==> config.mk <==
export PLATFORM = asap7
export DESIGN_NAME = multi_button_shaper
export DESIGN_NICKNAME = d
export VERILOG_FILES = /design/src/rtl/multi_button_shaper.sv
export SDC_FILE = /design/constraint.sdc
export NUM_CORES = 1
export LEC_CHECK = 0
export BUFFER_PORTS_ARGS = -buffer_cell BUFx3_ASAP7_75t_R
export CAP_MARGIN = 15
export CORE_UTILIZATION = 64
export CORNER = TC
export CTS_BUF_LIST = BUFx4_ASAP7_75t_R BUFx8_ASAP7_75t_R
export DETAILED_ROUTE_END_ITERATION = 12
export PLACE_DENSITY_LB_ADDON = 0.05
export SETUP_SLACK_MARGIN = 40.0
export SLEW_MARGIN = 20
export SYNTH_ARGS = -nofsm -noshare
export SYNTH_HDL_FRONTEND = slang
export SYNTH_SLANG_ARGS = --single-unit
==> constraint.sdc <==
# times in ps, capacitances in fF
create_clock -name Clk -period 390 [get_ports Clk]
set_clock_uncertainty 5 [all_clocks]
set_input_delay 58.5 -clock Clk [delete_from_list [all_inputs] [get_ports Clk]]
set_output_delay 58.5 -clock Clk [all_outputs]
set_load 1 [all_outputs]
==> src/rtl/multi_button_shaper.sv <==
// Per-channel debouncer/pulse shaper for active-low buttons: 2-flop sync, 5-state FSM, one-cycle press pulse.
// Optional auto-repeat while held is enabled by defining MULTI_BUTTON_SHAPER_REPEAT_EN.
module multi_button_shaper #(
  parameter int unsigned N_CH          = 4,
  parameter int unsigned DEB_CYCLES    = 16,
  parameter int unsigned HOLD_CYCLES   = 1000,
  parameter int unsigned REPEAT_CYCLES = 250
) (
  input  logic            Clk,
  input  logic            Reset,
  input  logic [N_CH-1:0] ButtonIn,
  output logic [N_CH-1:0] PulseOut,
  output logic [N_CH-1:0] Pressed
);

  localparam int unsigned CW = 16;
  localparam logic [CW-1:0] DEB_LAST = CW'(DEB_CYCLES - 1);
`ifdef MULTI_BUTTON_SHAPER_REPEAT_EN
  localparam logic [CW-1:0] HOLD_LAST = CW'(HOLD_CYCLES - 1);
  localparam logic [CW-1:0] REP_LAST  = CW'(REPEAT_CYCLES - 1);
`endif

  typedef enum logic [2:0] {
    S_Idle     = 3'd0,
    S_PressDeb = 3'd1,
    S_Pulse    = 3'd2,
    S_Held     = 3'd3,
    S_RelDeb   = 3'd4
  } state_t;

  // Reject out-of-range configurations at elaboration.
  if (N_CH < 1 || N_CH > 16 || DEB_CYCLES < 2 || DEB_CYCLES > 65535 ||
      HOLD_CYCLES < 2 || HOLD_CYCLES > 65535 ||
      REPEAT_CYCLES < 2 || REPEAT_CYCLES > 65535) begin : g_bad_param
    $error("multi_button_shaper: parameter out of range");
  end

  logic [N_CH-1:0] r_meta;
  logic [N_CH-1:0] r_sync;
  state_t          r_state     [N_CH];
  state_t          w_state_nxt [N_CH];
  logic [CW-1:0]   r_cnt       [N_CH];
  logic [CW-1:0]   w_cnt_nxt   [N_CH];
  logic [N_CH-1:0] r_pulse;
  logic [N_CH-1:0] r_pressed;
`ifdef MULTI_BUTTON_SHAPER_REPEAT_EN
  logic [N_CH-1:0] r_rep;
  logic [N_CH-1:0] w_rep_nxt;
`endif

  // Next-state logic; each channel is evaluated independently.
  always_comb begin
`ifdef MULTI_BUTTON_SHAPER_REPEAT_EN
    w_rep_nxt = r_rep;
`endif
    for (int i = 0; i < int'(N_CH); i++) begin
      w_state_nxt[i] = r_state[i];
      w_cnt_nxt[i]   = r_cnt[i];
      case (r_state[i])
        S_Idle: begin
          if (!r_sync[i]) begin
            w_state_nxt[i] = S_PressDeb;
            w_cnt_nxt[i]   = CW'(1);
          end
        end
        S_PressDeb: begin
          if (r_sync[i]) begin
            w_state_nxt[i] = S_Idle;
            w_cnt_nxt[i]   = '0;
          end else if (r_cnt[i] == DEB_LAST) begin
            w_state_nxt[i] = S_Pulse;
          end else begin
            w_cnt_nxt[i] = r_cnt[i] + CW'(1);
          end
        end
        S_Pulse: begin
          w_state_nxt[i] = S_Held;
          w_cnt_nxt[i]   = '0;
        end
        S_Held: begin
          if (r_sync[i]) begin
            w_state_nxt[i] = S_RelDeb;
            w_cnt_nxt[i]   = CW'(1);
          end else begin
`ifdef MULTI_BUTTON_SHAPER_REPEAT_EN
            if ((!r_rep[i] && r_cnt[i] == HOLD_LAST) || (r_rep[i] && r_cnt[i] == REP_LAST)) begin
              w_state_nxt[i] = S_Pulse;
              w_cnt_nxt[i]   = '0;
              w_rep_nxt[i]   = 1'b1;
            end else begin
              w_cnt_nxt[i] = r_cnt[i] + CW'(1);
            end
`else
            w_cnt_nxt[i] = '0;
`endif
          end
        end
        S_RelDeb: begin
          if (!r_sync[i]) begin
            w_state_nxt[i] = S_Held;
            w_cnt_nxt[i]   = '0;
          end else if (r_cnt[i] == DEB_LAST) begin
            w_state_nxt[i] = S_Idle;
            w_cnt_nxt[i]   = '0;
          end else begin
            w_cnt_nxt[i] = r_cnt[i] + CW'(1);
          end
        end
        default: begin
          w_state_nxt[i] = S_Idle;
          w_cnt_nxt[i]   = '0;
        end
      endcase
`ifdef MULTI_BUTTON_SHAPER_REPEAT_EN
      if (w_state_nxt[i] == S_Idle) begin
        w_rep_nxt[i] = 1'b0;
      end
`endif
    end
  end

  // Synchroniser, state/counter registers and outputs registered from next state.
  always_ff @(posedge Clk) begin
    if (!Reset) begin
      r_meta    <= '1;
      r_sync    <= '1;
      r_pulse   <= '0;
      r_pressed <= '0;
`ifdef MULTI_BUTTON_SHAPER_REPEAT_EN
      r_rep     <= '0;
`endif
      for (int i = 0; i < int'(N_CH); i++) begin
        r_state[i] <= S_Idle;
        r_cnt[i]   <= '0;
      end
    end else begin
      r_meta <= ButtonIn;
      r_sync <= r_meta;
`ifdef MULTI_BUTTON_SHAPER_REPEAT_EN
      r_rep  <= w_rep_nxt;
`endif
      for (int i = 0; i < int'(N_CH); i++) begin
        r_state[i]   <= w_state_nxt[i];
        r_cnt[i]     <= w_cnt_nxt[i];
        r_pulse[i]   <= (w_state_nxt[i] == S_Pulse);
        r_pressed[i] <= (w_state_nxt[i] == S_Pulse) || (w_state_nxt[i] == S_Held) ||
                        (w_state_nxt[i] == S_RelDeb);
      end
    end
  end

  assign PulseOut = r_pulse;
  assign Pressed  = r_pressed;

endmodule

==> asap7_excerpts/config.mk <==
# Excerpt of asap7/config.mk
# The design's config.mk overrides what is set with ?=.
export DONT_USE_CELLS          = *x1p*_ASAP7* *xp*_ASAP7*
export DONT_USE_CELLS          += SDF* ICG*
export IO_PLACER_H             ?= M4
export IO_PLACER_V             ?= M5
export MIN_ROUTING_LAYER       ?= M2
export MIN_CLK_ROUTING_LAYER   ?= M4
export MAX_ROUTING_LAYER       ?= M7
==> asap7_excerpts/tech.lef <==
# Excerpt of asap7/lef/asap7_tech_1x_201209.lef
LAYER M1
  TYPE ROUTING ;
  DIRECTION VERTICAL ;
  PITCH 0.036 ;
  WIDTH 0.018 ;
END M1
LAYER M2
  TYPE ROUTING ;
  DIRECTION HORIZONTAL ;
  WIDTH 0.018 ;
  PITCH 0.045 0.036 ;
END M2
LAYER M3
  TYPE ROUTING ;
  DIRECTION VERTICAL ;
  PITCH 0.036 ;
  WIDTH 0.018 ;
END M3
LAYER M4
  TYPE ROUTING ;
  DIRECTION HORIZONTAL ;
  PITCH 0.048 ;
  WIDTH 0.024 ;
END M4
LAYER M5
  TYPE ROUTING ;
  DIRECTION VERTICAL ;
  PITCH 0.048 ;
  WIDTH 0.024 ;
END M5
LAYER M6
  TYPE ROUTING ;
  DIRECTION HORIZONTAL ;
  PITCH 0.064 ;
  WIDTH 0.032 ;
END M6
LAYER M7
  TYPE ROUTING ;
  DIRECTION VERTICAL ;
  PITCH 0.064 ;
  WIDTH 0.032 ;
  TYPE ROUTING ;
  DIRECTION VERTICAL ;
END M7
# Excerpt of asap7/lef/asap7sc7p5t_28_R_1x_220121a.lef
SITE asap7sc7p5t
  CLASS CORE ;
  SIZE 0.054 BY 0.270 ;
END asap7sc7p5t
==> asap7_excerpts/setRC.tcl <==
# Excerpt of asap7/setRC.tcl
# Resistance in kohm and capacitance in fF, per um of wire. Final timing uses extracted values instead.
set_layer_rc -layer M2 -resistance 4.62311E-02 -capacitance 1.84542E-01
set_layer_rc -layer M3 -resistance 3.63251E-02 -capacitance 1.53955E-01
set_layer_rc -layer M4 -resistance 2.03083E-02 -capacitance 1.89434E-01
set_layer_rc -layer M5 -resistance 1.93005E-02 -capacitance 1.71593E-01
set_layer_rc -layer M6 -resistance 1.18619E-02 -capacitance 1.76146E-01
set_layer_rc -layer M7 -resistance 1.25311E-02 -capacitance 1.47030E-01
set_wire_rc -signal -resistance 3.23151E-02 -capacitance 1.73323E-01
set_wire_rc -clock -resistance 5.13971E-02 -capacitance 1.44549E-01
==> asap7_excerpts/cells.lib <==
/* Parts of the Liberty data used for synthesis and timing (excerpt, values as in the source).
   Cells: for some kinds of gate, the type with the most instances after synthesis (run 1). Some
   cells of the worst setup path after synthesis (run 1) are included. Delay tables are given for
   some arcs of that path, cut to the rows and columns near its slews and loads. Of an arc's
   conditions, only those that set its delay on the path are kept. All files have the units and
   conditions of the first. Everything else is left out. */
/* asap7/lib/NLDM/asap7sc7p5t_INVBUF_RVT_TT_nldm_220122.lib.gz */
library (asap7sc7p5t_INVBUF_RVT_TT_nldm_211120) {
  delay_model : table_lookup;
  capacitive_load_unit (1,ff);
  leakage_power_unit : "1pW";
  time_unit : "1ps";
  voltage_unit : "1V";
  nom_temperature : 25;
  nom_voltage : 0.7;
  operating_conditions (PVT_0P7V_25C) {
    process : 1;
    temperature : 25;
    voltage : 0.7;
  }
  cell (INVx1_ASAP7_75t_R) {
    area : 0.04374;
    leakage_power () {
      value : 51.1588;
    }
    pin (Y) {
      direction : output;
      function : "!A";
      max_capacitance : 46.08;
    }
    pin (A) {
      direction : input;
      capacitance : 0.619928;
    }
  }
}
/* asap7/lib/NLDM/asap7sc7p5t_SEQ_RVT_TT_nldm_220123.lib */
library (asap7sc7p5t_SEQ_RVT_TT_nldm_220123) {
  lu_table_template (delay_template_7x7) {
    variable_1 : input_net_transition;
    variable_2 : total_output_net_capacitance;
  }
  cell (DFFHQNx1_ASAP7_75t_R) {
    area : 0.2916;
    leakage_power () {
      value : 229.737;
    }
    pin (QN) {
      direction : output;
      function : "IQN";
      max_capacitance : 46.08;
      timing () {
        related_pin : "CLK";
        timing_sense : non_unate;
        timing_type : rising_edge;
        cell_fall (delay_template_7x7) {
          index_1 ("5, 10, 20");
          index_2 ("2.88, 5.76, 11.52");
          values ( \
            "58.9449, 71.3712, 92.0028", \
            "60.6831, 73.1098, 93.7363", \
            "63.9543, 76.3841, 97.0178" \
          );
        }
      }
    }
    pin (CLK) {
      direction : input;
      capacitance : 0.474736;
    }
    pin (D) {
      direction : input;
      capacitance : 0.558822;
    }
    ff (IQN,IQNN) {
      clocked_on : "CLK";
      next_state : "!D";
    }
  }
}
/* asap7/lib/NLDM/asap7sc7p5t_SIMPLE_RVT_TT_nldm_211120.lib.gz */
library (asap7sc7p5t_SIMPLE_RVT_TT_nldm_211120) {
  lu_table_template (delay_template_7x7_x1) {
    variable_1 : input_net_transition;
    variable_2 : total_output_net_capacitance;
  }
  cell (AND2x2_ASAP7_75t_R) {
    area : 0.08748;
    pin (Y) {
      direction : output;
      function : "(A * B)";
      max_capacitance : 92.16;
      timing () {
        related_pin : "B";
        timing_sense : positive_unate;
        timing_type : combinational;
        cell_rise (delay_template_7x7_x1) {
          index_1 ("5, 10, 20");
          index_2 ("1.44, 2.88, 5.76");
          values ( \
            "19.3874, 22.9997, 29.2926", \
            "21.042, 24.6474, 30.9179", \
            "24.0901, 27.6689, 33.958" \
          );
        }
      }
    }
    pin (A) {
      direction : input;
      capacitance : 0.483326;
    }
    pin (B) {
      direction : input;
      capacitance : 0.526322;
    }
  }
  cell (AND3x1_ASAP7_75t_R) {
    area : 0.08748;
    leakage_power () {
      value : 100.76;
    }
    pin (Y) {
      direction : output;
      function : "(A * B * C)";
      max_capacitance : 46.08;
    }
    pin (A) {
      direction : input;
      capacitance : 0.589755;
    }
    pin (B) {
      direction : input;
      capacitance : 0.553015;
    }
    pin (C) {
      direction : input;
      capacitance : 0.55229;
    }
  }
  cell (NAND2x1_ASAP7_75t_R) {
    area : 0.08748;
    leakage_power () {
      value : 91.2355;
    }
    pin (Y) {
      direction : output;
      function : "(!A) + (!B)";
      max_capacitance : 46.08;
    }
    pin (A) {
      direction : input;
      capacitance : 0.990183;
    }
    pin (B) {
      direction : input;
      capacitance : 0.990331;
    }
  }
  cell (OR3x1_ASAP7_75t_R) {
    area : 0.08748;
    leakage_power () {
      value : 98.7865;
    }
    pin (Y) {
      direction : output;
      function : "(A) + (B) + (C)";
      max_capacitance : 46.08;
      timing () {
        related_pin : "B";
        timing_sense : positive_unate;
        timing_type : combinational;
        cell_fall (delay_template_7x7_x1) {
          index_1 ("20, 40, 80, 160");
          index_2 ("2.88, 5.76");
          values ( \
            "40.4876, 50.7821", \
            "45.0603, 55.3883", \
            "52.2006, 62.8343", \
            "62.7755, 73.5906" \
          );
        }
      }
    }
    pin (A) {
      direction : input;
      capacitance : 0.591509;
    }
    pin (B) {
      direction : input;
      capacitance : 0.553062;
    }
    pin (C) {
      direction : input;
      capacitance : 0.553348;
    }
  }
  cell (OR5x1_ASAP7_75t_R) {
    area : 0.11664;
    pin (Y) {
      direction : output;
      function : "(A) + (B) + (C) + (D) + (E)";
      max_capacitance : 46.08;
      timing () {
        related_pin : "E";
        timing_sense : positive_unate;
        timing_type : combinational;
        cell_fall (delay_template_7x7_x1) {
          index_1 ("20, 40");
          index_2 ("2.88, 5.76, 11.52");
          values ( \
            "60.2208, 72.0801, 92.6114", \
            "63.4548, 75.3126, 95.836" \
          );
        }
      }
    }
    pin (A) {
      direction : input;
      capacitance : 0.516661;
    }
    pin (B) {
      direction : input;
      capacitance : 0.469667;
    }
    pin (C) {
      direction : input;
      capacitance : 0.468006;
    }
    pin (D) {
      direction : input;
      capacitance : 0.468636;
    }
    pin (E) {
      direction : input;
      capacitance : 0.505944;
    }
  }
  cell (XOR2x2_ASAP7_75t_R) {
    area : 0.16038;
    pin (Y) {
      direction : output;
      function : "(A * !B) + (!A * B)";
      max_capacitance : 92.16;
      timing () {
        related_pin : "B";
        timing_sense : negative_unate;
        timing_type : combinational;
        when : "A";
        cell_rise (delay_template_7x7_x1) {
          index_1 ("10, 20, 40");
          index_2 ("1.44, 2.88");
          values ( \
            "34.2749, 38.0655", \
            "37.7394, 41.5295", \
            "43.6157, 47.4716" \
          );
        }
      }
    }
    pin (A) {
      direction : input;
      capacitance : 0.920837;
    }
    pin (B) {
      direction : input;
      capacitance : 0.972031;
    }
  }
}
# ---- Word-level counts from Yosys, hierarchy flattened
# Memory sizes are Yosys's and may differ from the RTL's.
# Index checks and enable logic that the tools add are counted.
dict set report word_totals {
  input_bits 6
  ram_bits 76
  n_memories 2
  out_inout_bits 8
  reg_bits 16
}
dict set report classes {
  eq_ne 32
  n_addsub 4
  n_reduce_logical 12
  mux 66
  n_bitwise 8
}
# memory depth word_bits rd rd_clocked_by_memory_dff write_ports line_no
set memory_table {}
lappend memory_table {r_cnt 4 16 4 0 4 42} ;# logic [CW-1:0] r_cnt [N_CH];
lappend memory_table {r_state 4 3 4 0 4 40} ;# state_t r_state [N_CH];
# cell n
set op_table {}
lappend op_table {{$mux W16} 24}
lappend op_table {{$pmux W16 S4} 4}
lappend op_table {{$mux W3} 28}
lappend op_table {{$add A16 B1 Y16 const B} 4}
lappend op_table {{$eq A16 B4 Y1 const B} 4}
lappend op_table {{$pmux W3 S5} 4}
lappend op_table {{$eq A3 B2 Y1 const B} 16}
lappend op_table {{$eq A3 B3 Y1 const B} 8}
lappend op_table {{$eq A3 B1 Y1 const B} 4}
lappend op_table {{$logic_not A3 Y1} 4}
lappend op_table {{$logic_or A1 B1 Y1} 8}
lappend op_table {{$or A1 B1 Y1} 8}
lappend op_table {{$mux W1} 6}

# ---- Longest topological paths before layout
# Gate-level depths: netlist (run 1).
# An unclocked memory read counts as a cell.
dict set report logic_depth {
  depth_word 8
  mapped_depth 7
  depth_no_buf 5
}

# ---- Worst setup path after synthesis (run 1)
# OpenSTA, ideal clock, no wires.
dict set report synth_path {
  kind {register -> register}
  startpoint {memory r_cnt[0][0]}
  endpoint {memory r_cnt[0][13]}
  slack_ps 76.8
  stages_incl_launch_ff 6
  t_arrival_ps 290.8
  cell_sequence {DFFHQNx1 OR4x1 OR5x1 OR3x1 XOR2x2 AND2x2}
}
# item line_no
set synth_rtl {}
lappend synth_rtl {{from (decl)} 42}

# ---- Cells and area after synthesis (run 1), for the excerpt's cell types
# cell n area_um2
set synth_cells_by_type {}
lappend synth_cells_by_type {DFFHQNx1 92 26.827}
lappend synth_cells_by_type {INVx1 55 2.406}
lappend synth_cells_by_type {AND3x1 50 4.374}
lappend synth_cells_by_type {NAND2x1 44 3.849}
lappend synth_cells_by_type {AND2x2 36 3.149}
lappend synth_cells_by_type {OR3x1 34 2.974}
lappend synth_cells_by_type {XOR2x2 12 1.925}
lappend synth_cells_by_type {OR5x1 8 0.933}
lappend synth_cells_by_type {{types not in the excerpt (23)} 211 23.547}
lappend synth_cells_by_type {total 542 69.984}

# ---- Cell delays on the worst setup path before layout (run 1)
# OpenSTA, ideal clock, no wires.
dict set report synth_path_start {
  kind {register -> register}
  launch_clock_arrival_ps 0.0
}
# cell pins edge_in_out input_transition_ps output_load_fF arc_delay_ps
set synth_arcs {}
lappend synth_arcs {DFFHQNx1 {CLK to QN} {rise to fall} 0.0 4.60 64.6}
lappend synth_arcs {OR4x1 {A to Y} {fall to fall} 45.8 2.10 49.0}
lappend synth_arcs {OR5x1 {E to Y} {fall to fall} 24.0 4.33 66.8}
lappend synth_arcs {OR3x1 {B to Y} {fall to fall} 41.0 4.60 51.4}
lappend synth_arcs {XOR2x2 {B to Y} {fall to rise} 37.3 0.53 40.4}
lappend synth_arcs {AND2x2 {B to Y} {rise to rise} 9.4 0.56 18.6}
dict set report synth_capture {
  t_arrival_ps 290.8
  required_ps 367.7
  slack_ps 76.9
}

==> summary.txt, run 1 <==
status = finished clean
Final Hold Fails = 0
WP data required = 438 ps
final cell count without fillers = 620
critical path type = register to register
GRT Util Overall = 8.720%
hold path cells = 2
PwrDens = 6363 nW/um^2
Synth Cell Area = 69.98 um^2
Seq pwr share = 62.0%
routed via count = 4585
Worst slew margin = 68.31%
clock sinks = 92
hold_buf cts = 0
Gate Count Post-Synth = 542
origin of the worst min-delay path = ButtonIn[1]
RSZ-0062 raised after global routing = no
final setup vio count = 0
Tot Pwr = 0.0004633 W
dpl cells = 606
Yosys cell types = 31
Int Power = 0.0003497 W
# Post-CTS Setup Buffers = 0
Clock Latency Late Sink = 65 ps
M3 WL = 528 um
crit-path max FO = 7
syn avg cell area = 0.1291 um^2
Synthesis Warnings = 1
Num CTS Buffers = 9
final critical-path required period = 334.9 ps
WL final = 1055 um
hpwl dp = 743.4 um
vias in the first global route = 4249
Max Cap Violations = 0
setup_tns = 0 ps
Synthesized Nets = 548
flop2flop setup slack = 55 ps
FMAX = 2.986 GHz
HP Class = primary input to register
DR DRC count = 0
final slew viol count = 0
M4 routed wirelength = 51 um
reg2reg start = r_cnt[2][0]$_SDFFE_PN0P_
Die X = 12.46 um
Max Root-Sink Buffers = 2
Sw Pwr = 0.0001136 W
CP max stage delay = 78 ps
Final GP Congestion = 0.5545
measured slew at the worst slew-check pin = 101.4 ps
r2r worst-path depth = 5
flops & latches, synth = 92
crit path DAT = 383 ps
post-CTS sizing = 0
post-route ant nets = 0
Seq/Total Area, Yosys = 38.33%
Crit. End Element = register
vias per std cell = 7.395
I/O Buffers = 13
DRT iter0 DRCs = 189
share of cells above drive strength 1 = 27.39%
M2 Wirelength = 454 um
placement row count = 38
DP Area = 71.46 um^2
Crit path max-delay family = simple AND/OR/NAND/NOR gates
global route overflow = 0
Die H = 12.46 um
Clock Tree Root = BUFx4
die area = 155.2 um^2
Pre-antenna DRT Iters = 4
DR WL/cell = 1.702 um
Ports = 14
first-pass GRT wire length = 1789 um
Cell Chain, Critical Path = OR4x1 > OR3x1 > OR5x2 > NAND2x1 > OA211x2
clock-pin slew of the registers on the worst-case setup and hold paths = 27 ps
Worst VDD drop = 3.338 mV
Ant. Diodes = 0
worst hold margin = 6.367 ps
core area = 106.9 um^2
post-route clock period utilization = 85.87%
starting density of the core = 65.45%
CP bufs+invs = 0
Worst Setup Start Kind = register
largest net degree at the start of global routing = 31
Clock Power Share = 30.7%
Slowest-stage cell, CP = DFFHQNx2
Gate power share = 7.4%
area delta synth->final = 4.042%
Hold EP = r_meta[1]$_SDFF_PN1_
reg2reg end = r_cnt[2][7]$_SDFFE_PN0P_
LEAKAGE = 68.16 nW
htree depth = 3
switching portion of total power = 24.51%
net count of the finished layout = 547
CTS tree = built
post-route cell area = 72.81 um^2
## worst reg2reg max path: cells and delay by family (launching register included)
kind,cells,stage delay [ps]
simple gates,4,206
flops,1,78
compound gates,1,35
## through the flow
| step | util (%) | setup WS (ps) |
|---|---|---|
| floorplan | - | 76.85 |
| global placement | 66.83 | 55.00 |
| detailed placement | 66.83 | 47.19 |
| CTS | 68.05 | 45.62 |
| global route | 68.09 | 45.69 |
| finish | 68.09 | 55.09 |
## metal layers
layer  global-route usage, %  up-vias  part of all wire, %
M1                         -     1909                    -
M2                     20.62     2502                   43
M3                     17.25      157                   50
M4                     2.120       17                  4.8
M5                     2.707        0                  1.9
M6                         0        0                    0
M7                         0        -                    0
## power groups by stage
stage | logic (W) | clock network (W) | registers [W]
finish | 0.0000343 | 0.000142 | 0.000287
floorplan | 0.0000345 | 0 | 0.000296
CTS | 0.0000343 | 0.000144 | 0.000287
global route | 0.0000360 | 0.000152 | 0.000287
detailed placement | 0.0000342 | 0 | 0.000299
global placement | 0.0000337 | 0 | 0.000299
## synth_stat cells
master	instances	area [um^2]
BUFx6f	1	0.1458
NAND3x1	2	0.3208
OR3x1	34	2.974
NOR3x1	3	0.4811
OR2x2	14	1.225
AND4x2	1	0.1166
INVx1	55	2.406
AND5x1	3	0.3499
OR5x1	8	0.9331
OA211x2	24	2.799
BUFx2	25	1.823
OAI21x1	21	2.449
AO31x2	15	3.499
BUFx3	1	0.08748
OA22x2	1	0.1458
OR4x1	16	1.633
AO21x1	26	2.274
AOI211x1	1	0.1750
AND2x2	36	3.149
XOR2x2	12	1.925
NAND2x1	44	3.849
OA31x2	1	0.2187
AND4x1	16	1.633
AO221x1	3	0.4374
DFFHQNx1	92	26.83
AOI21x1	3	0.3499
NOR2x1	14	1.225
AO32x1	7	0.8165
OR4x2	1	0.1166
AND3x1	50	4.374
OA21x2	12	1.225
## cells in the final DEF (no fill, tap or decap), drive strengths merged, types with 21 or more instances in the layout
master,instances
AND2,36
OA211,24
AO21,26
NAND2,44
DFFHQN,92
OR3,34
INV,58
OAI21,21
BUF,26
AND3,50
## area by class of cell
class | instances | area (um^2)
Clock buffer | 11 | 1.123
Clock inverter | 3 | 0.1895
Fill cell | 563 | 34.12
Inverter | 55 | 2.406
Multi-Input combinational cell | 368 | 38.72
Sequential cell | 92 | 26.84
Tap cell | 76 | 2.216
Timing Repair Buffer | 15 | 1.312
## sequential cells by signal, summed over array words and instances (netlist names)
signal	cells
Pressed	4
PulseOut	4
r_cnt	64
r_meta	4
r_state	12
r_sync	4
## cell families (layout without fill, tap and decap cells)
family	after synthesis	count (layout)	share of synthesized area, %
flip-flops	92	92	38.33
buffers and inverters	82	84	6.375
AO/OA/AOI/OAI	114	114	20.56
AND/OR/NAND/NOR	242	242	31.98
XOR/XNOR	12	12	2.750
## worst max path at each step
stage / slack (ps) / to / depth (start not counted) / from
6_report: 55 / r_cnt[2][7]$_SDFFE_PN0P_ / 5 / r_cnt[2][0]$_SDFFE_PN0P_
5_1_grt: 46 / r_cnt[2][7]$_SDFFE_PN0P_ / 5 / r_cnt[2][0]$_SDFFE_PN0P_
4_1_cts: 46 / r_cnt[2][2]$_SDFFE_PN0P_ / 5 / r_cnt[2][0]$_SDFFE_PN0P_
3_5_place_dp: 47 / r_cnt[2][2]$_SDFFE_PN0P_ / 5 / r_cnt[2][0]$_SDFFE_PN0P_
3_3_place_gp: 55 / r_cnt[3][15]$_SDFFE_PN0P_ / 5 / r_cnt[3][0]$_SDFFE_PN0P_
2_1_floorplan: 77 / r_cnt[0][13]$_SDFFE_PN0P_ / 5 / r_cnt[0][0]$_SDFFE_PN0P_
Power figures use the tool's default switching activity.
==> inputs of run 2 (changes only) <==
--- a/config.mk
+++ b/config.mk
@@ -12,6 +12,7 @@
 export CTS_BUF_LIST = BUFx4_ASAP7_75t_R BUFx8_ASAP7_75t_R
 export DETAILED_ROUTE_END_ITERATION = 12
 export PLACE_DENSITY_LB_ADDON = 0.05
+export RECOVER_POWER = 25
 export SETUP_SLACK_MARGIN = 40.0
 export SLEW_MARGIN = 20
 export SYNTH_ARGS = -nofsm -noshare
==> run 2 against run 1 <==
  * Final area shrank 0.22%
  * Critical path type unchanged
  * Clock power is essentially flat
  * Sequential power hardly changed
  * Critical path depth is the same
  * Non-clock buffer count stayed put
  * Register-to-register slack is essentially flat
  * First-iteration DRC count did not move
  * Total power hardly changed
  * Critical endpoint unchanged
  * Hold slack got worse by 0.11 ps
==> summary.txt, run 2 (synthesized netlist as in run 1, its figures left out) <==
Die H = 12.46 um (unchanged)
Clock Tree Root = BUFx4
CTS tree = built
crit-path max FO = 7 (unchanged)
hpwl dp = 743.4 um (unchanged)
htree depth = 3 (unchanged)
clock sinks = 92 (unchanged)
Biggest register = r_cnt
hold path cells = 2 (unchanged)
reg2reg end = r_cnt[2][7]$_SDFFE_PN0P_
M2 Wirelength = 455 um (+0.22%)
routed via count = 4582 (-0.065%)
WP data required = 438 ps (about the same)
Crit path max-delay family = simple AND/OR/NAND/NOR gates
final setup margin = 53.74 ps (-1.351 ps)
origin of the worst min-delay path = ButtonIn[1]
DP Worst Slack = 47.19 ps (unchanged)
CP max stage delay = 76 ps (-2 ps)
Die X = 12.46 um (unchanged)
die area = 155.2 um^2 (unchanged)
Pre-antenna DRT Iters = 4 (unchanged)
Worst VDD drop = 3.338 mV (about the same)
area delta synth->final = 3.812%
Ant. Diodes = 0 (unchanged)
starting density of the core = 65.45% (unchanged)
Worst Setup Start Kind = register
# Post-CTS Setup Buffers = 0 (unchanged)
Hold EP = r_meta[1]$_SDFF_PN1_
Clock Latency Late Sink = 65 ps (about the same)
commonest non-fill, non-tap cell in the layout = DFFHQNx1
core area = 106.9 um^2 (unchanged)
Slowest-stage cell, CP = DFFHQNx1
FMAX = 2.974 GHz (-0.40%)
largest net degree at the start of global routing = 31 (unchanged)
hold_buf cts = 0 (unchanged)
status = finished clean
final setup vio count = 0 (unchanged)
measured slew at the worst slew-check pin = 107.3 ps (+5.862 ps)
critical path type = register to register
crit path DAT = 384 ps (about the same)
WL final = 1056 um (about the same)
final slew viol count = 0 (unchanged)
setup_tns = 0 ps (unchanged)
placement row count = 38 (unchanged)
Max Cap Violations = 0 (unchanged)
HP Class = primary input to register
I/O Buffers = 13 (unchanged)
M3 WL = 527 um (-0.19%)
net count of the finished layout = 547 (unchanged)
vias in the first global route = 4249 (unchanged)
DRT iter0 DRCs = 189 (unchanged)
Cell Chain, Critical Path = OR4x1 > OR3x1 > OR5x2 > NAND2x1 > OA211x2
commonest cells after routing, fill and taps aside = DFFHQNx1 (92), INVx1 (55), AND3x1 (50)
max reg flops = 64 (unchanged)
M4 routed wirelength = 52 um (+2.0%)
clock-pin slew of the registers on the worst-case setup and hold paths = 27 ps (about the same)
post-route ant nets = 0 (unchanged)
Num CTS Buffers = 9 (unchanged)
flop2flop setup slack = 54 ps (about the same)
post-route clock period utilization = 86.22% (+0.35 points)
Max Root-Sink Buffers = 2 (unchanged)
share of cells above drive strength 1 = 27.02% (-0.37 points)
LEAKAGE = 67.48 nW (-0.99%)
reg2reg start = r_cnt[2][0]$_SDFFE_PN0P_
Final GP Congestion = 0.5545 (unchanged)
Worst slew margin = 66.47% (-1.8 points)
top flop regs = r_cnt x64, r_state x12
DR DRC count = 0 (unchanged)
Final Hold Fails = 0 (unchanged)
Crit. End Element = register
PwrDens = 6377 nW/um^2 (+0.21%)
CP bufs+invs = 0 (unchanged)
Ports = 14 (unchanged)
final critical-path required period = 336.3 ps (+1.351 ps)
global route overflow = 0 (unchanged)
first-pass GRT wire length = 1789 um (unchanged)
GRT Util Overall = 8.720% (unchanged)
vias per std cell = 7.390 (about the same)
r2r worst-path depth = 5 (unchanged)
top sig layer = M5
RSZ-0062 raised after global routing = no
DR WL/cell = 1.703 um (about the same)
[run 2: cell types whose count changed in the layout (fill, tap and decap cells not counted)]
cell and delta:
DFFHQNx1 +1, BUFx3 -9, OR4x1 +1, DFFHQNx2 -1, OR4x2 -1, BUFx2 +9
[run 2: worst max-delay path by stage]
stage                                        start                         to  slack (ps)  depth (start not counted)
after floorplan           r_cnt[0][0]$_SDFFE_PN0P_  r_cnt[0][13]$_SDFFE_PN0P_          77                          5
after global placement    r_cnt[3][0]$_SDFFE_PN0P_  r_cnt[3][15]$_SDFFE_PN0P_          55                          5
after detailed placement  r_cnt[2][0]$_SDFFE_PN0P_   r_cnt[2][2]$_SDFFE_PN0P_          47                          5
after CTS                 r_cnt[2][0]$_SDFFE_PN0P_   r_cnt[2][2]$_SDFFE_PN0P_          46                          5
after global routing      r_cnt[2][0]$_SDFFE_PN0P_   r_cnt[2][7]$_SDFFE_PN0P_          44                          5
final                     r_cnt[2][0]$_SDFFE_PN0P_   r_cnt[2][7]$_SDFFE_PN0P_          54                          5
[run 2: cell type report]
class,instances,area (um^2)
inverters,55,2.406
well taps,76,2.216
fillers,568,34.28
multi-input cells,368,38.71
clock inverters,3,0.1895
clock buffers,11,1.123
repair buffers,15,1.181
flip-flops and latches,92,26.83
[run 2: where the power goes]
part	total [W]	internal, W	switching [W]
Combinational	0.0000342	0.0000153	0.0000189
Sequential	0.000287	0.000281	0.00000579
Clock	0.000142	0.0000531	0.0000890
Total	0.000463	0.000350	0.000114
[run 2: repair_timing]
item | CTS | global route
hold endpoints to repair | 0 | 0
setup endpoints to repair | 0 | 6
gates resized for setup | 0 | 3
[run 2: per-stage QoR]
step | hold slack [ps] | area (um^2) | total power (W) | util (%) | cells
floorplan | 40.68 | 69.98 | 0.0003307 | - | 542
global placement | 40.97 | 71.46 | 0.0003325 | 66.83 | 606
detailed placement | 41.16 | 71.46 | 0.0003332 | 66.83 | 606
CTS | 5.126 | 72.77 | 0.0004651 | 68.05 | 620
global route | 2.217 | 72.65 | 0.0004751 | 67.94 | 620
finish | 6.258 | 72.65 | 0.0004633 | 67.94 | 620
[run 2: worst reg2reg max path, delay by kind of cell (launching register included)]
kind            cells  stage delay, ps
flops               1              76
compound gates      1              35
simple gates        4             209
[run 2: per-layer routing]
layer | up-vias | GRT usage (%)
M3 | 155 | 17.25
M1 | 1909 | -
M5 | 0 | 2.707
M6 | 0 | 0
M4 | 18 | 2.120
M2 | 2500 | 20.62
M7 | - | 0
==> inputs of run 3 (changes only) <==
--- a/config.mk
+++ b/config.mk
@@ -7,6 +7,7 @@
 export LEC_CHECK = 0
 export BUFFER_PORTS_ARGS = -buffer_cell BUFx3_ASAP7_75t_R
 export CAP_MARGIN = 15
+export CORE_MARGIN = 3
 export CORE_UTILIZATION = 64
 export CORNER = TC
 export CTS_BUF_LIST = BUFx4_ASAP7_75t_R BUFx8_ASAP7_75t_R
@@ -14,6 +15,7 @@
 export PLACE_DENSITY_LB_ADDON = 0.05
 export RECOVER_POWER = 25
 export SETUP_SLACK_MARGIN = 40.0
+export SKIP_LAST_GASP = 1
 export SLEW_MARGIN = 20
 export SYNTH_ARGS = -nofsm -noshare
 export SYNTH_HDL_FRONTEND = slang
==> run 3 against run 2 <==
  * Global-route usage shrank 3.9 points
  * Final area grew 0.76%
  * Register-to-register slack lost 4 ps
  * Total power grew 5.7%
  * Die area grew 75%
  * Utilization grew 2.4 points
  * Via count grew 0.41%
  * Critical endpoint is now r_cnt[2][2]$_SDFFE_PN0P_
==> summary.txt, run 3 (synthesized netlist as in run 1, its figures left out) <==
status = finished clean
setup_tns = 0 ps (unchanged)
Cell Chain, Critical Path = OR4x1 > OR3x1 > OR5x1 > NAND2x1 > OA211x2
Pre-antenna DRT Iters = 4 (unchanged)
DP Area = 71.57 um^2 (+0.16%)
PwrDens = 6692 nW/um^2 (+4.9%)
critical path type = register to register
Final Hold Fails = 0 (unchanged)
top flop regs = r_cnt x64, r_state x12
placement row count = 37 (-2.6%)
Slowest-stage cell, CP = DFFHQNx1
max reg flops = 64 (unchanged)
post-route cell area = 73.21 um^2 (+0.76%)
largest net degree at the start of global routing = 31 (unchanged)
starting density of the core = 67.22% (+1.8 points)
clock-pin slew of the registers on the worst-case setup and hold paths = 27 ps (about the same)
global route overflow = 0 (unchanged)
hpwl dp = 774.2 um (+4.1%)
vias in the first global route = 4171 (-1.8%)
hold_buf cts = 0 (unchanged)
htree depth = 3 (unchanged)
DR WL/cell = 1.729 um (+1.5%)
number of fill cells in the layout = 564 (-0.70%)
Max Cap Violations = 0 (unchanged)
Ports = 14 (unchanged)
net count of the finished layout = 549 (+0.37%)
post-route ant nets = 0 (unchanged)
final setup vio count = 0 (unchanged)
WL final = 1074 um (+1.7%)
GRT Util Overall = 4.834% (-3.9 points)
routed via count = 4601 (+0.41%)
core area = 104.1 um^2 (-2.6%)
vias per std cell = 7.409 (+0.25%)
# Post-CTS Setup Buffers = 0 (unchanged)
final slew viol count = 0 (unchanged)
Biggest register = r_cnt
Final GP Congestion = 0.5470 (-1.4%)
WP data required = 437 ps (about the same)
Max Root-Sink Buffers = 2 (unchanged)
CTS tree = built
HP Class = primary input to register
first-pass GRT wire length = 1812 um (+1.3%)
Clock Tree Root = BUFx4
Worst slew margin = 65.38% (-1.1 points)
Die X = 16.46 um (+32%)
Ant. Diodes = 0 (unchanged)
DRT iter0 DRCs = 118 (-38%)
CP max stage delay = 76 ps (about the same)
Num CTS Buffers = 9 (unchanged)
I/O Buffers = 13 (unchanged)
measured slew at the worst slew-check pin = 110.8 ps (+3.496 ps)
worst hold margin = 7.088 ps (+0.8303 ps)
crit path DAT = 387 ps (+3 ps)
post-CTS sizing = 0 (unchanged)
Clock Latency Late Sink = 65 ps (about the same)
Worst Setup Start Kind = register
die area = 270.8 um^2 (+75%)
RSZ-0062 raised after global routing = no
commonest non-fill, non-tap cell in the layout = DFFHQNx1
share of cells above drive strength 1 = 27.24% (+0.22 points)
Worst VDD drop = 2.708 mV (-19%)
DR DRC count = 0 (unchanged)
final critical-path required period = 339.8 ps (+3.582 ps)
post-route clock period utilization = 87.14% (+0.92 points)
FMAX = 2.943 GHz (-1.1%)
commonest cells after routing, fill and taps aside = DFFHQNx1 (92), INVx1 (55), AND3x1 (50)
clock sinks = 92 (unchanged)
area delta synth->final = 4.604%
Crit. End Element = register
Die H = 16.46 um (+32%)
LEAKAGE = 68.41 nW (+1.4%)
crit-path max FO = 7 (unchanged)
-- run 3: per-stage QoR --
step | utilization (%) | total power (W) | setup WS, ps | instances
after floorplan | - | 0.0003307 | 76.85 | 542
after global placement | 68.74 | 0.0003327 | 54.92 | 606
after detailed placement | 68.74 | 0.0003331 | 51.66 | 606
after CTS | 70.45 | 0.0004921 | 52.07 | 621
after global routing | 70.31 | 0.0005026 | 40.83 | 621
final | 70.31 | 0.0004899 | 50.16 | 621
-- run 3: layout make-up --
cell class,count,area [um^2],area share [%]
Timing Repair Buffer,17,1.341,1.832
Inverter,55,2.406,3.286
Multi-Input combinational cell,368,38.70,52.86
Sequential cell,92,26.83,36.65
Clock inverter,1,0.05832,0.07967
Tap cell,74,2.158,2.948
Clock buffer,14,1.720,2.350
-- run 3: power breakdown --
| part | switching, W | internal, W |
|---|---|---|
| logic | 0.0000187 | 0.0000154 |
| clock network | 0.0000879 | 0.0000809 |
| registers | 0.00000574 | 0.000281 |
-- run 3: routing by layer --
layer  part of all wire, %  wire (um)  GRT usage, %  vias to the layer above
M6                       0          0             0                        0
M1                       -          -             -                     1914
M5                     2.0         21         1.171                        0
M7                       0          0             0                        -
M4                     7.0         75         1.547                       28
M3                      49        523         9.341                      178
M2                      42        453         11.36                     2481
-- run 3: worst max-delay path, delay by kind of cell (launching register included) --
kind	cells	cell delay, ps
flops	1	76
simple gates	4	212
compound gates	1	34
-- run 3: worst paths after layout --
path                                                from                  endpoint  slack, ps  depth (start not counted)
worst min-delay path                         ButtonIn[0]      r_meta[0]$_SDFF_PN1_          7                          2
worst max register to register  r_cnt[2][0]$_SDFFE_PN0P_  r_cnt[2][2]$_SDFFE_PN0P_         50                          5
worst min register to register      r_meta[1]$_SDFF_PN1_      r_sync[1]$_SDFF_PN1_         40                          1
worst max-delay path            r_cnt[2][0]$_SDFFE_PN0P_  r_cnt[2][2]$_SDFFE_PN0P_         50                          5
